--- config.mk ---
export PLATFORM = ihp-sg13g2
export DESIGN_NAME = param_divider
export DESIGN_NICKNAME = d
export VERILOG_FILES = /design/src/rtl/div_pkg.sv /design/src/rtl/cla_subtractor.sv /design/src/rtl/param_divider.sv
export SDC_FILE = /design/constraint.sdc
export NUM_CORES = 1
export LEC_CHECK = 0
export BUFFER_PORTS_ARGS = -buffer_cell sg13g2_buf_2
export CELL_PAD_IN_SITES_DETAIL_PLACEMENT = 0
export CELL_PAD_IN_SITES_GLOBAL_PLACEMENT = 1
export CORE_MARGIN = 20
export CORE_UTILIZATION = 50
export CTS_CLUSTER_DIAMETER = 60
export DETAILED_ROUTE_END_ITERATION = 10
export PLACE_DENSITY = 0.85
export SLEW_MARGIN = 30
export SYNTH_ARGS = -nofsm -noshare
export SYNTH_HDL_FRONTEND = slang
export SYNTH_HIERARCHICAL = 1
export SYNTH_SLANG_ARGS = --single-unit
--- constraint.sdc ---
create_clock -name clk -period 3.85 [get_ports clk]
set_input_delay 0.77 -clock clk [delete_from_list [all_inputs] [get_ports clk]]
set_output_delay 0.77 -clock clk [all_outputs]
set_load 0.01 [all_outputs]
--- src/rtl/div_pkg.sv ---
// Shared types and sizing helpers for the sequential restoring divider.
package div_pkg;

    typedef enum logic [1:0] {
        IDLE,
        RUN,
        FINISH
    } div_state_t;

    // Iteration counter width: must hold 0 .. width-1 with headroom.
    function automatic int cnt_width(input int width);
        return $clog2(width) + 1;
    endfunction

endpackage

--- src/rtl/cla_subtractor.sv ---
// Combinational a - b as a + ~b + 1 using a rippled generate/propagate carry chain.
module cla_subtractor #(
    parameter int WIDTH = 9
) (
    input  logic [WIDTH-1:0] a,
    input  logic [WIDTH-1:0] b,
    output logic [WIDTH-1:0] diff,
    output logic             borrow
);

    logic [WIDTH-1:0] b_inv;
    logic [WIDTH-1:0] gen;
    logic [WIDTH-1:0] prop;
    logic [WIDTH:0]   carry;

    always_comb begin
        b_inv    = ~b;
        gen      = a & b_inv;
        prop     = a ^ b_inv;
        carry    = '0;
        carry[0] = 1'b1;
        for (int i = 0; i < WIDTH; i++) begin
            carry[i+1] = gen[i] | (prop[i] & carry[i]);
        end
        diff   = prop ^ carry[WIDTH-1:0];
        borrow = ~carry[WIDTH];
    end

endmodule

--- src/rtl/param_divider.sv ---
// Sequential unsigned restoring divider: one quotient bit per clock, start/done handshake,
// results held in output registers until the next operation completes.
module param_divider
    import div_pkg::*;
#(
    parameter int WIDTH = 8
) (
    input  logic             clk,
    input  logic             rst,
    input  logic             start,
    input  logic [WIDTH-1:0] dividend,
    input  logic [WIDTH-1:0] divisor,
    output logic             busy,
    output logic             done,
    output logic [WIDTH-1:0] quotient,
    output logic [WIDTH-1:0] remainder,
    output logic             div_by_zero
);

    localparam int CNT_W = cnt_width(WIDTH);
    localparam logic [CNT_W-1:0] LAST_CNT = CNT_W'(WIDTH - 1);

    div_state_t       state_q, state_d;
    logic [WIDTH-1:0] rem_q, rem_d;
    logic [WIDTH-1:0] quo_q, quo_d;
    logic [WIDTH-1:0] dvs_q, dvs_d;
    logic [CNT_W-1:0] cnt_q, cnt_d;
    logic [WIDTH-1:0] quotient_q, quotient_d;
    logic [WIDTH-1:0] remainder_q, remainder_d;
    logic             dbz_q, dbz_d;

    logic [WIDTH:0]   shifted;
    logic [WIDTH:0]   trial;
    logic             borrow;
    logic             accept;
    logic             last_iter;
    logic [WIDTH-1:0] rem_step;
    logic [WIDTH-1:0] quo_step;

    // The working quotient register starts as the dividend, so shifting {rem, quo}
    // feeds dividend bits into rem MSB first while quotient bits fill quo from the LSB.
    assign shifted = {rem_q, quo_q[WIDTH-1]};

    cla_subtractor #(.WIDTH(WIDTH + 1)) u_trial_sub (
        .a      (shifted),
        .b      ({1'b0, dvs_q}),
        .diff   (trial),
        .borrow (borrow)
    );

    assign accept    = (state_q == IDLE) && start;
    assign last_iter = (cnt_q == LAST_CNT);
    assign rem_step  = borrow ? shifted[WIDTH-1:0] : trial[WIDTH-1:0];
    assign quo_step  = {quo_q[WIDTH-2:0], ~borrow};

    always_ff @(posedge clk) begin
        if (rst) begin
            state_q <= IDLE;
        end else begin
            state_q <= state_d;
        end
    end

    always_comb begin
        state_d = state_q;
        case (state_q)
            IDLE:    if (start) state_d = (divisor == '0) ? FINISH : RUN;
            RUN:     if (last_iter) state_d = FINISH;
            FINISH:  state_d = IDLE;
            default: state_d = IDLE;
        endcase
    end

    always_comb begin
        busy = (state_q != IDLE);
        done = (state_q == FINISH);
    end

    always_comb begin
        rem_d       = rem_q;
        quo_d       = quo_q;
        dvs_d       = dvs_q;
        cnt_d       = cnt_q;
        quotient_d  = quotient_q;
        remainder_d = remainder_q;
        dbz_d       = dbz_q;
        if (accept) begin
            rem_d = '0;
            quo_d = dividend;
            dvs_d = divisor;
            cnt_d = '0;
            dbz_d = 1'b0;
            if (divisor == '0) begin
                quotient_d  = '1;
                remainder_d = dividend;
                dbz_d       = 1'b1;
            end
        end else if (state_q == RUN) begin
            rem_d = rem_step;
            quo_d = quo_step;
            cnt_d = cnt_q + CNT_W'(1);
            // Publish on the final iteration so results are valid while done is high.
            if (last_iter) begin
                quotient_d  = quo_step;
                remainder_d = rem_step;
            end
        end
    end

    always_ff @(posedge clk) begin
        if (rst) begin
            rem_q       <= '0;
            quo_q       <= '0;
            dvs_q       <= '0;
            cnt_q       <= '0;
            quotient_q  <= '0;
            remainder_q <= '0;
            dbz_q       <= 1'b0;
        end else begin
            rem_q       <= rem_d;
            quo_q       <= quo_d;
            dvs_q       <= dvs_d;
            cnt_q       <= cnt_d;
            quotient_q  <= quotient_d;
            remainder_q <= remainder_d;
            dbz_q       <= dbz_d;
        end
    end

    assign quotient    = quotient_q;
    assign remainder   = remainder_q;
    assign div_by_zero = dbz_q;

endmodule

# [After elaboration in Yosys (flattened, before gate mapping)]
# Index checks and enable logic that the tools add are counted.
[totals] regBits=47 input_bits=19
[classes] n_addsub=1 eq_ne=6 muxes=16 bitwise=21 n_reduce_logical=9
[ops] cell="2-to-1 mux 8 bit" n=11
[ops] cell="AND 9 bit" n=1
[ops] cell="NOT 8 -> 9 bit" n=1
[ops] cell="bitwise OR 1 bit" n=9
[ops] cell="bitwise XOR 9 bit" n=1
[ops] cell="AND 1 bit" n=8
[ops] cell="zero test 8 bit" n=1
[ops] cell="bitwise XOR 8 bit" n=1
[ops] cell="2-to-1 mux 2 bit" n=3
[ops] cell="nonzero test 2 bit" n=3
[ops] cell="adder 4 x 1 -> 4 bit, second input constant" n=1
[ops] cell="== test 4 x 3 -> 1 bit, second input constant" n=1
[ops] cell="!= test 2 bit, second input constant" n=2
[ops] cell="one-hot mux 2 bit (2 select lines)" n=1
[ops] cell="AND reduction 3 bit" n=1
[ops] cell="== test 2 x 1 -> 1 bit, second input constant" n=1
[ops] cell="== test 2 bit, second input constant" n=1
[ops] cell="zero test 2 bit" n=1
[ops] cell="!= test 2 x 1 -> 1 bit, second input constant" n=1
[ops] cell="AND reduction 2 bit" n=1
[ops] cell="OR reduction 2 bit" n=1
[ops] cell="logical AND 1 bit" n=1
[ops] cell="2-to-1 mux 1 bit" n=1

# [Longest topological paths before layout]
# Gate-level depths: netlist of run 1.
[logic_depth] word_depth=23 ltp_mapped=12 ltp_nobuf=11

# [By module]
# The synthesis of run 1 kept the hierarchy.
[modules_own_cells] module="param_divider" n_inst=1 cells_each=252 area_per_inst_um2=4276.5 seq_area_each_um2=2302.5
[modules_own_cells] module="cla_subtractor" n_inst=1 cells_each=62 area_per_inst_um2=678.5 seq_area_each_um2=0.0

# [Least setup slack after synthesis of run 1]
# Ideal clock, no wire load.
[synth_path] path_type="register to register" startpoint="register dvs_q[0]" endpoint="register remainder_q[7] (netlist: remainder[7])" setup_ns=0.120 arrival_time_ns=1.565 required_ns=3.730 setup_slack_ns=2.165 path_stages_with_launch=13 n_path_buf=1 synth_period_minus_slack_ns=1.685 cell_sequence="dfrbpq_1 -> nor2b_1 -> a221oi_1 -> a21o_2 -> a22oi_1 -> nor3_2 -> a221oi_1 -> or2_1 -> buf_1 -> mux2_1 -> o21ai_1 -> a221oi_1 -> nand2b_1"
[synth_between] elab_chain_len=23 word_cells_on_any_way=25
[synth_lines] element="start, declared" line_no="param_divider.sv:26" rtl="logic [WIDTH-1:0] dvs_q, dvs_d;"
[synth_lines] element="start signal, assigned" line_no="param_divider.sv:122" rtl="dvs_q <= dvs_d;"
[synth_lines] element="NOT 8 -> 9 bit *" line_no="cla_subtractor.sv:17" rtl="b_inv = ~b;"
[synth_lines] element="AND 9 bit / bitwise XOR 9 bit (equally long branches)" line_no="cla_subtractor.sv:18, cla_subtractor.sv:19"
[synth_lines] element="bitwise OR 1 bit *" line_no="cla_subtractor.sv:23" rtl="carry[i+1] = gen[i] | (prop[i] & carry[i]);"
[synth_lines] element="AND 1 bit *" line_no="cla_subtractor.sv:23"
[synth_lines] element="bitwise OR 1 bit *" line_no="cla_subtractor.sv:23"
[synth_lines] element="AND 1 bit *" line_no="cla_subtractor.sv:23"
[synth_lines] element="bitwise OR 1 bit *" line_no="cla_subtractor.sv:23"
[synth_lines] element="AND 1 bit *" line_no="cla_subtractor.sv:23"
[synth_lines] element="[7 not listed]"
[synth_lines] element="AND 1 bit" line_no="cla_subtractor.sv:23"
[synth_lines] element="bitwise OR 1 bit" line_no="cla_subtractor.sv:23"
[synth_lines] element="AND 1 bit" line_no="cla_subtractor.sv:23"
[synth_lines] element="bitwise OR 1 bit" line_no="cla_subtractor.sv:23"
[synth_lines] element="2-to-1 mux 8 bit *" line_no="param_divider.sv:53" rtl="assign rem_step = borrow ? shifted[WIDTH-1:0] : trial[WIDTH-1:0];"
[synth_lines] element="2-to-1 mux 8 bit *" line_no="param_divider.sv:103" rtl="if (last_iter) begin"
[synth_lines] element="2-to-1 mux 8 bit *" line_no="param_divider.sv:98" rtl="end else if (state_q == RUN) begin"
[synth_lines] element="2-to-1 mux 8 bit *" line_no="param_divider.sv:87" rtl="if (accept) begin"
[synth_lines] element="end signal, assigned" line_no="param_divider.sv:125" rtl="remainder_q <= remainder_d;"
[synth_lines] element="end, declared" line_no="param_divider.sv:29" rtl="logic [WIDTH-1:0] remainder_q, remainder_d;"
# Mark *: on every way between the ends. The rest lies on a longest branch, timed or not. The select of a mux whose other input is x is not followed.
# A chain may end at the register's enable or synchronous reset.

# [Worst setup path after layout of run 1]
[layout_path] startpoint="register dvs_q[0]" endpoint="register remainder_q[1] (netlist: remainder[1])"
[layout_between] elab_chain_len=23 word_cells_on_any_way=25
[layout_lines] element="NOT 8 -> 9 bit *" line_no="cla_subtractor.sv:17"
[layout_lines] element="AND 9 bit / bitwise XOR 9 bit (equally long branches)" line_no="cla_subtractor.sv:18, cla_subtractor.sv:19"
[layout_lines] element="bitwise OR 1 bit *" line_no="cla_subtractor.sv:23"
[layout_lines] element="AND 1 bit" line_no="cla_subtractor.sv:23"
[layout_lines] element="bitwise OR 1 bit" line_no="cla_subtractor.sv:23"
[layout_lines] element="AND 1 bit" line_no="cla_subtractor.sv:23"
[layout_lines] element="bitwise OR 1 bit" line_no="cla_subtractor.sv:23"
[layout_lines] element="AND 1 bit" line_no="cla_subtractor.sv:23"
[layout_lines] element="[7 not listed]"
[layout_lines] element="AND 1 bit" line_no="cla_subtractor.sv:23"
[layout_lines] element="bitwise OR 1 bit" line_no="cla_subtractor.sv:23"
[layout_lines] element="AND 1 bit" line_no="cla_subtractor.sv:23"
[layout_lines] element="bitwise OR 1 bit" line_no="cla_subtractor.sv:23"
[layout_lines] element="2-to-1 mux 8 bit *" line_no="param_divider.sv:53"
[layout_lines] element="2-to-1 mux 8 bit *" line_no="param_divider.sv:103"
[layout_lines] element="2-to-1 mux 8 bit *" line_no="param_divider.sv:98"
[layout_lines] element="2-to-1 mux 8 bit *" line_no="param_divider.sv:87"
# Marks and branches as above.

==> results of run 1 <==
## layout by cell type, fill, tap and decap left out, drive strengths merged
cell and n:
tiehi 47, o21ai 23, or2 2, nand2b 19, a21o 1, mux2 8
buf 69, a21oi 12, nand3b 2, xnor2 9, nor2b 6, tielo 1
nor4 3, nand2 33, inv 24, nor3 12, nand4 9, dfrbpq 47
a221oi 26, nand3 11, and2 3, nor2 27, or3 2, a22oi 4
xor2 8
## flip-flops by register name (all words and copies together) (netlist names)
name and cells:
quo_q 8, remainder 8, quotient 8, cnt_q 4
state_q 2, div_by_zero 1, rem_q 8, dvs_q 8
## stage by stage
step / setup WS (ps) / hold slack, ps
6_report: 1880 / 303
3_3_place_gp: 1800 / 291
4_1_cts: 1880 / 307
5_1_grt: 1750 / 323
2_1_floorplan: 2170 / 273
3_5_place_dp: 1720 / 294
## cell type report
| class | instances | area share |
|---|---|---|
| clock buffer | 9 | 0.0229 |
| clock inverter | 1 | 0.000953 |
| inverter | 23 | 0.0222 |
| multi-input combinational | 220 | 0.402 |
| sequential | 47 | 0.403 |
| tie | 48 | 0.0610 |
| timing repair buffer | 60 | 0.0880 |
## report_power, final
part,internal (mW),total (mW),switching (mW)
registers,0.682,0.694,0.0117
clock network,0.0869,0.196,0.109
logic,0.0593,0.141,0.0817
## path summary, 6_finish.rpt
check | slack, ps | end | depth (start not counted)
max | 1880 | remainder[1] | 12
min | 300 | remainder[1] | 2
max reg2reg | 1880 | remainder[1] | 12
min reg2reg | 300 | remainder[1] | 2
## worst min-delay path, delay by kind of cell (launching register included)
kind	cells	cell delay, ps
flip-flops	1	190
AND/OR/NAND/NOR	2	90
## metal layers
metal / track usage / part of all wire / up-vias / wire length, microns
Metal5: 0 / 0.0048 / - / 48
Metal4: 0.00120 / 0.038 / 3 / 382
Metal3: 0.115 / 0.45 / 64 / 4500
Metal2: 0.179 / 0.51 / 1078 / 5060
Metal1: - / - / 1267 / -
==> impl_metrics.ini, run 1 <==
[route]
vias = 2412
ant_nets = 0
drc = 0
dr.pass1.iters = 4
routedWlPerCell_microns = 24.5
drt_wl_total_mm = 9.99
drtIter0Drc = 189
via_per_inst = 5.91

[die]
num_rows = 25
dieArea_sq_um = 19400
ios = 38
die_w_microns = 139
die_h_microns = 139
nWellTaps = 0
coreArea_sq_um = 9340
start_util = 0.526

[global_routing]
track_usage = 0.0718
grt_pass1_wl_mm = 15.5
antenna_found_initial = 0
overflow = 0
first_global_vias = 2415
grt_max_degree = 9

[clocking]
cts_buffer_depth = 2
cts_hold_buf = 0
clkTransAtPathRegs_ps = 50
clockRootBuffer = buf_4
clk_latency_ps = 230
cts_resized = 0
h-tree-depth = 3
cts.sinks = 47
post-cts-setup-buffers = 0
cts_buffers = 9
cts_tree = built

[place]
dpl.hpwl_mm = 7.99
post-place-cells = 398
place_area_sq_um = 5570
gp_congestion = 0.501
io_buffers = 37

[synthesis]
avgSynthCellArea_sq_um = 15.8
syn_area_sq_um = 4920
synthCells = 311
yosysWarningCount = 4

[worst_setup_path]
startpoint = dvs_q[0]
worstPathMaxFanout = 8
critPathKind = reg2reg
crit_path_max_incr_delay_ps = 210
start_kind = flip-flop
r2r_start = dvs_q[0]
critical_path.top_delay_family = compound AO/OA/AOI/OAI gates
end_kind = flip-flop
critPathMostFrequentCell = a221oi_1
crit_buf_inv = 1
cp_data_arrival_time_ps = 2090
worstPathCellList = nor2b_1, a221oi_1, a21o_2, a22oi_1, nor3_2, a221oi_1, or2_1, buf_1, mux2_1, o21ai_1, a221oi_1, nand2b_1
required_ps = 3960
cp_slowest_cell = dfrbpq_1

[timing]
setup_violations = 0
fanout_violations = 0
worst_pin_slew_ps = 410
slew_viol_final = 0
final.setup.tns_ps = 0
hold_viol_final = 0
rsz0062_at_grt = no
max_freq_mhz = 507
fin_crit_sh = 0.513
clock_skew_ps = 9.41
layout_min_cycle_time_ps = 1970
max-slew-margin-rel = 0.836

[finish]
syn2layout_area_growth_pct = 16.1
instances_no_fill = 408
multiInputGateArea_sq_um = 2290
n_fill_cell = 514
fin_area_sq_um = 5710
ff_latch_area_sq_um = 2300
utilization = 0.611
diodes = 0
drive_gt1_frac = 0.132
nNetsFinal = 428

[pwr]
peakVddDrop_uv = 1700
p_per_area_nw_per_um2 = 181
power.leakage_nw = 248
power_mw = 1.03

[min_path]
hold_path_class = reg2reg
hp-start = remainder[1]

[job]
drv_cap = 0

[status]
status = completed
Power figures use the tool's default switching activity.
==> run 2: changes to the inputs <==
--- a/config.mk
+++ b/config.mk
@@ -9,10 +9,10 @@
 export CELL_PAD_IN_SITES_DETAIL_PLACEMENT = 0
 export CELL_PAD_IN_SITES_GLOBAL_PLACEMENT = 1
 export CORE_MARGIN = 20
-export CORE_UTILIZATION = 50
+export CORE_UTILIZATION = 42
 export CTS_CLUSTER_DIAMETER = 60
 export DETAILED_ROUTE_END_ITERATION = 10
-export PLACE_DENSITY = 0.85
+export PLACE_DENSITY = 0.75
 export SLEW_MARGIN = 30
 export SYNTH_ARGS = -nofsm -noshare
 export SYNTH_HDL_FRONTEND = slang
==> constraint.sdc (replaced) <==
create_clock -name clk -period 1.8 [get_ports clk]
set_input_delay 0.36 -clock clk [delete_from_list [all_inputs] [get_ports clk]]
set_output_delay 0.36 -clock clk [all_outputs]
set_load 0.01 [all_outputs]
==> run 2 against run 1 <==
Net effect:
- combinational power is 130% higher
- cell count rose by 2.9%
- cell area up 1.9%
- die area up 13%
- hold slack got worse by 0.72 ps
- sequential share of layout area decreased by 0.67 points
- clock skew grew 3.9 ps
- via count down 1.5%
- first-iteration DRC count increased by 4.2%
- total power increased by 120%
- wire length fell by 2.4%
- critical endpoint is now remainder[5]
- largest power group unchanged
==> impl_metrics.ini, run 2 (synthesis results as in run 1) <==
[status]
status = completed

[worst_setup_path]
r2r_slack_ps = 90
start_kind = flip-flop
r2r_start = dvs_q[1]
rr_worst_depth = 12
startpoint = dvs_q[1]
required_ps = 1910
cp_data_arrival_time_ps = 1810
crit_end = remainder[5]
regToRegEndpoint = remainder[5]
critPathKind = reg2reg
end_kind = flip-flop
worstPathMaxFanout = 8

[clocking]
cts_buffer_depth = 2
clockRootBuffer = buf_4
cts_buffers = 9
cts.sinks = 47
clkTransAtPathRegs_ps = 40
cts_tree = built
clk_latency_ps = 230
h-tree-depth = 3
cts_hold_buf = 0

[global_routing]
overflow = 0
antenna_found_initial = 0
grt_pass1_wl_mm = 15.5
track_usage = 0.0625
grt_max_degree = 9
first_global_vias = 2462

[timing]
layout_min_cycle_time_ps = 1710
rsz0062_at_grt = yes
max_freq_mhz = 586
max-slew-margin-rel = 0.823
clock_skew_ps = 13.3
slew_viol_final = 0
fanout_violations = 0
setup_violations = 0
worst_pin_slew_ps = 443
hold_viol_final = 0
fin_crit_sh = 0.947

[pwr]
power_mw = 2.22
peakVddDrop_uv = 3130
p_per_area_nw_per_um2 = 381
power.leakage_nw = 341

[finish]
drive_gt1_frac = 0.140
fin_area_sq_um = 5820
instances_no_fill = 420
final_cell_mix = 47 x tiehi, 44 x dfrbpq_1, 38 x buf_2
nNetsFinal = 440
diodes = 0
layout_commonest_cell = tiehi
syn2layout_area_growth_pct = 18.4

[place]
gp_congestion = 0.499
io_buffers = 37
post-place-cells = 406
place_area_sq_um = 5650
dpl.hpwl_mm = 7.77

[die]
die_w_microns = 148
ios = 38
start_util = 0.446
nWellTaps = 0
coreArea_sq_um = 11000
num_rows = 27
dieArea_sq_um = 22000
die_h_microns = 148

[route]
vias = 2376
ant_nets = 0
drc = 0
routedWlPerCell_microns = 23.2
drt_wl_total_mm = 9.75
via_per_inst = 5.66
drtIter0Drc = 197
dr.pass1.iters = 4

[min_path]
hold_path_class = reg2reg

[job]
drv_cap = 0
==> run 2: changes by cell type in the layout (fill, tap and decap cells not counted), sizes merged <==
cell  before  now
buf       69   81
==> run 2: how the worst min path moves through the flow <==
| stage | from | to | slack [ps] | cells past startpoint |
|---|---|---|---|---|
| 2_1_floorplan | state_q[1] | state_q[1] | 270 | 1 |
| 3_3_place_gp | quotient[2] | quotient[2] | 290 | 2 |
| 3_5_place_dp | remainder[7] | remainder[7] | 300 | 2 |
| 4_1_cts | rst | quotient[0] | 300 | 2 |
| 5_1_grt | divisor[5] | dvs_q[5] | 300 | 3 |
| 6_report | remainder[5] | remainder[5] | 300 | 2 |
==> run 2: through the flow <==
stage / worst slack [ps] / hold slack (ps) / utilization / setup TNS [ps]
after floorplan: 121 / 273 / - / 0
after global placement: 62.4 / 290 / 0.512 / 0
after detailed placement: 50.8 / 297 / 0.512 / 0
after CTS: 13.0 / 298 / 0.525 / 0
after global routing: -14.3 / 300 / 0.528 / -14.7
final: 94.6 / 302 / 0.528 / 0
==> run 2: timing repair <==
item	in CTS	in global routing
setup buffers	0	4
gates resized for setup	0	3
setup endpoints to repair	0	9
==> run 2: critical path: stages, from the launching register on <==
cell and delay [ps]:
dfrbpq_2 190, nand2b_1 100, a221oi_1 160, a21o_2 130
a22oi_1 90, nor3_2 120, a221oi_1 90, or2_1 160
buf_8 100, mux2_1 150, o21ai_1 60, a221oi_1 150
nand2b_1 100
==> run 2: where the power goes <==
part | internal [mW] | switching (mW) | total (mW)
combinational | 0.141 | 0.177 | 0.318
sequential | 1.46 | 0.0220 | 1.48
clock | 0.186 | 0.232 | 0.418
==> run 2: layout make-up <==
type                            count  area [sq um]
Timing Repair Buffer               72           608
Multi-Input combinational cell    220          2290
Clock buffer                        9           131
Clock inverter                      1          5.44
Inverter                           23           127
Fill cell                         668          5200
Tie cell                           48           348
Sequential cell                    47          2310
==> run 2: per-layer routing <==
| metal | global-route usage | routed length (microns) | up-vias |
|---|---|---|---|
| Metal1 | - | - | 1293 |
| Metal4 | 0 | 260 | 0 |
| Metal2 | 0.155 | 5110 | 1036 |
| Metal5 | 0 | 0 | - |
| Metal3 | 0.101 | 4370 | 47 |
==> run 3: changes to the inputs <==
--- a/config.mk
+++ b/config.mk
@@ -8,11 +8,11 @@
 export BUFFER_PORTS_ARGS = -buffer_cell sg13g2_buf_2
 export CELL_PAD_IN_SITES_DETAIL_PLACEMENT = 0
 export CELL_PAD_IN_SITES_GLOBAL_PLACEMENT = 1
-export CORE_MARGIN = 20
-export CORE_UTILIZATION = 42
+export CORE_MARGIN = 24
+export CORE_UTILIZATION = 50
 export CTS_CLUSTER_DIAMETER = 60
 export DETAILED_ROUTE_END_ITERATION = 10
-export PLACE_DENSITY = 0.75
+export PLACE_DENSITY = 0.85
 export SLEW_MARGIN = 30
 export SYNTH_ARGS = -nofsm -noshare
 export SYNTH_HDL_FRONTEND = slang
==> constraint.sdc (replaced) <==
create_clock -name clk -period 2 [get_ports clk]
set_input_delay 0.4 -clock clk [delete_from_list [all_inputs] [get_ports clk]]
set_output_delay 0.4 -clock clk [all_outputs]
set_load 0.01 [all_outputs]
==> run 3 against run 2 <==
Net effect:
- clock-buffer cell count is the same
- sequential power down 9%
- non-clock buffer count fell by 10
- sequential share of layout area is 0.56 points higher
- utilization grew 8.5 points
- sequential cell count did not move
- maximum frequency shrank 9.3%
- critical path type unchanged
- critical endpoint is now remainder[4]
- largest power group unchanged
- highest routed layer is now Metal5
==> impl_metrics.ini, run 3 (synthesis results as in run 1) <==
[pwr]
power_mw = 1.98
p_per_area_nw_per_um2 = 346
peakVddDrop_uv = 2130
power.leakage_nw = 248

[route]
drtIter0Drc = 182
dr_wl_metal3_mm = 4.34
ant_nets = 0
routedWlPerCell_microns = 23.1
dr.pass1.iters = 4
wl_metal4_microns = 198
via_per_inst = 5.70
drc = 0
drt_wl_total_mm = 9.46
wl_metal2_mm = 4.87
vias = 2337

[place]
dpl.hpwl_mm = 7.54
io_buffers = 37
post-place-cells = 400
place_ws_ps = 138
gp_congestion = 0.504

[timing]
layout_min_cycle_time_ps = 1880
setup_violations = 0
max-slew-margin-rel = 0.837
holdWs_ps = 300
final.setup.tns_ps = 0
worst_pin_slew_ps = 410
slew_viol_final = 0
fin_crit_sh = 0.940
rsz0062_at_grt = no
clock_skew_ps = 5.16
setup_ws_ps = 120
fanout_violations = 0
max_freq_mhz = 532
hold_viol_final = 0

[global_routing]
track_usage = 0.0632
first_global_vias = 2533
grt_max_degree = 9
antenna_found_initial = 0
overflow = 0
grt_pass1_wl_mm = 15.6

[clocking]
h-tree-depth = 3
cts_hold_buf = 0
clockRootBuffer = buf_4
clkTransAtPathRegs_ps = 50
clk_latency_ps = 230
cts_buffers = 9
cts_buffer_depth = 2
cts_tree = built
cts.sinks = 47

[finish]
instances_no_fill = 410
syn2layout_area_growth_pct = 16.5
diodes = 0
drive_gt1_frac = 0.134
multiInputGateArea_sq_um = 2300
final_cell_mix = 47 x dfrbpq_1, 47 x tiehi, 37 x buf_2
n_fill_cell = 515
ff_latch_area_sq_um = 2300
nNetsFinal = 430

[status]
status = completed

[min_path]
hold_path_class = reg2reg

[worst_setup_path]
start_kind = flip-flop
required_ps = 2110
end_kind = flip-flop
worstPathMaxFanout = 6
cp_data_arrival_time_ps = 1990
critPathKind = reg2reg

[job]
drv_cap = 0

[die]
dieArea_sq_um = 21700
ios = 38
die_w_microns = 147
coreArea_sq_um = 9340
start_util = 0.526
num_rows = 25
die_h_microns = 147
nWellTaps = 0
## run 3: where the power goes
group | total (mW) | internal (mW) | switching [mW]
clock | 0.374 | 0.167 | 0.207
combinational | 0.269 | 0.116 | 0.153
sequential | 1.34 | 1.31 | 0.0226
total | 1.98 | 1.60 | 0.383
## run 3: repair_timing
| item | in CTS | in global routing |
|---|---|---|
| setup endpoints to repair | 0 | 3 |
| setup buffers | 0 | 0 |
| resized for setup | 0 | 1 |
## run 3: final timing paths
check / from / endpoint / slack, ps / cells past startpoint
min: remainder[0] / remainder[0] / 300 / 2
max: rem_q[0] / remainder[4] / 120 / 12
min reg2reg: remainder[0] / remainder[0] / 300 / 2
max reg2reg: rem_q[0] / remainder[4] / 120 / 12
## run 3: layout make-up
type                            instances  share of cell area
Sequential cell                        47               0.402
Tie cell                               48              0.0608
Inverter                               23              0.0222
Clock inverter                          1            0.000951
Multi-Input combinational cell        220               0.401
Clock buffer                            9              0.0228
Timing Repair Buffer                   62              0.0903
## run 3: metal layers
metal | vias to the layer above | track usage | share of wire
Metal3 | 35 | 0.104 | 0.46
Metal5 | - | 0 | 0.0055
Metal1 | 1270 | - | -
Metal2 | 1029 | 0.155 | 0.51
Metal4 | 3 | 0 | 0.021
## run 3: stage by stage
stage / cell area, sq um / utilization
after floorplan: 5250 / -
after global placement: 5590 / 0.598
after CTS: 5720 / 0.613
after global routing: 5730 / 0.613
final: 5730 / 0.613
after detailed placement: 5590 / 0.598
## run 3: worst max-delay path: stages (launching register included)
cell and delay [ps]:
dfrbpq_1 240, nand2b_1 90, a221oi_1 180, a21o_2 140, a22oi_1 90, nor4_2 150, a221oi_1 60, or2_2 200
buf_1 130, mux2_1 160, o21ai_1 60, a221oi_1 150, nand2b_1 100
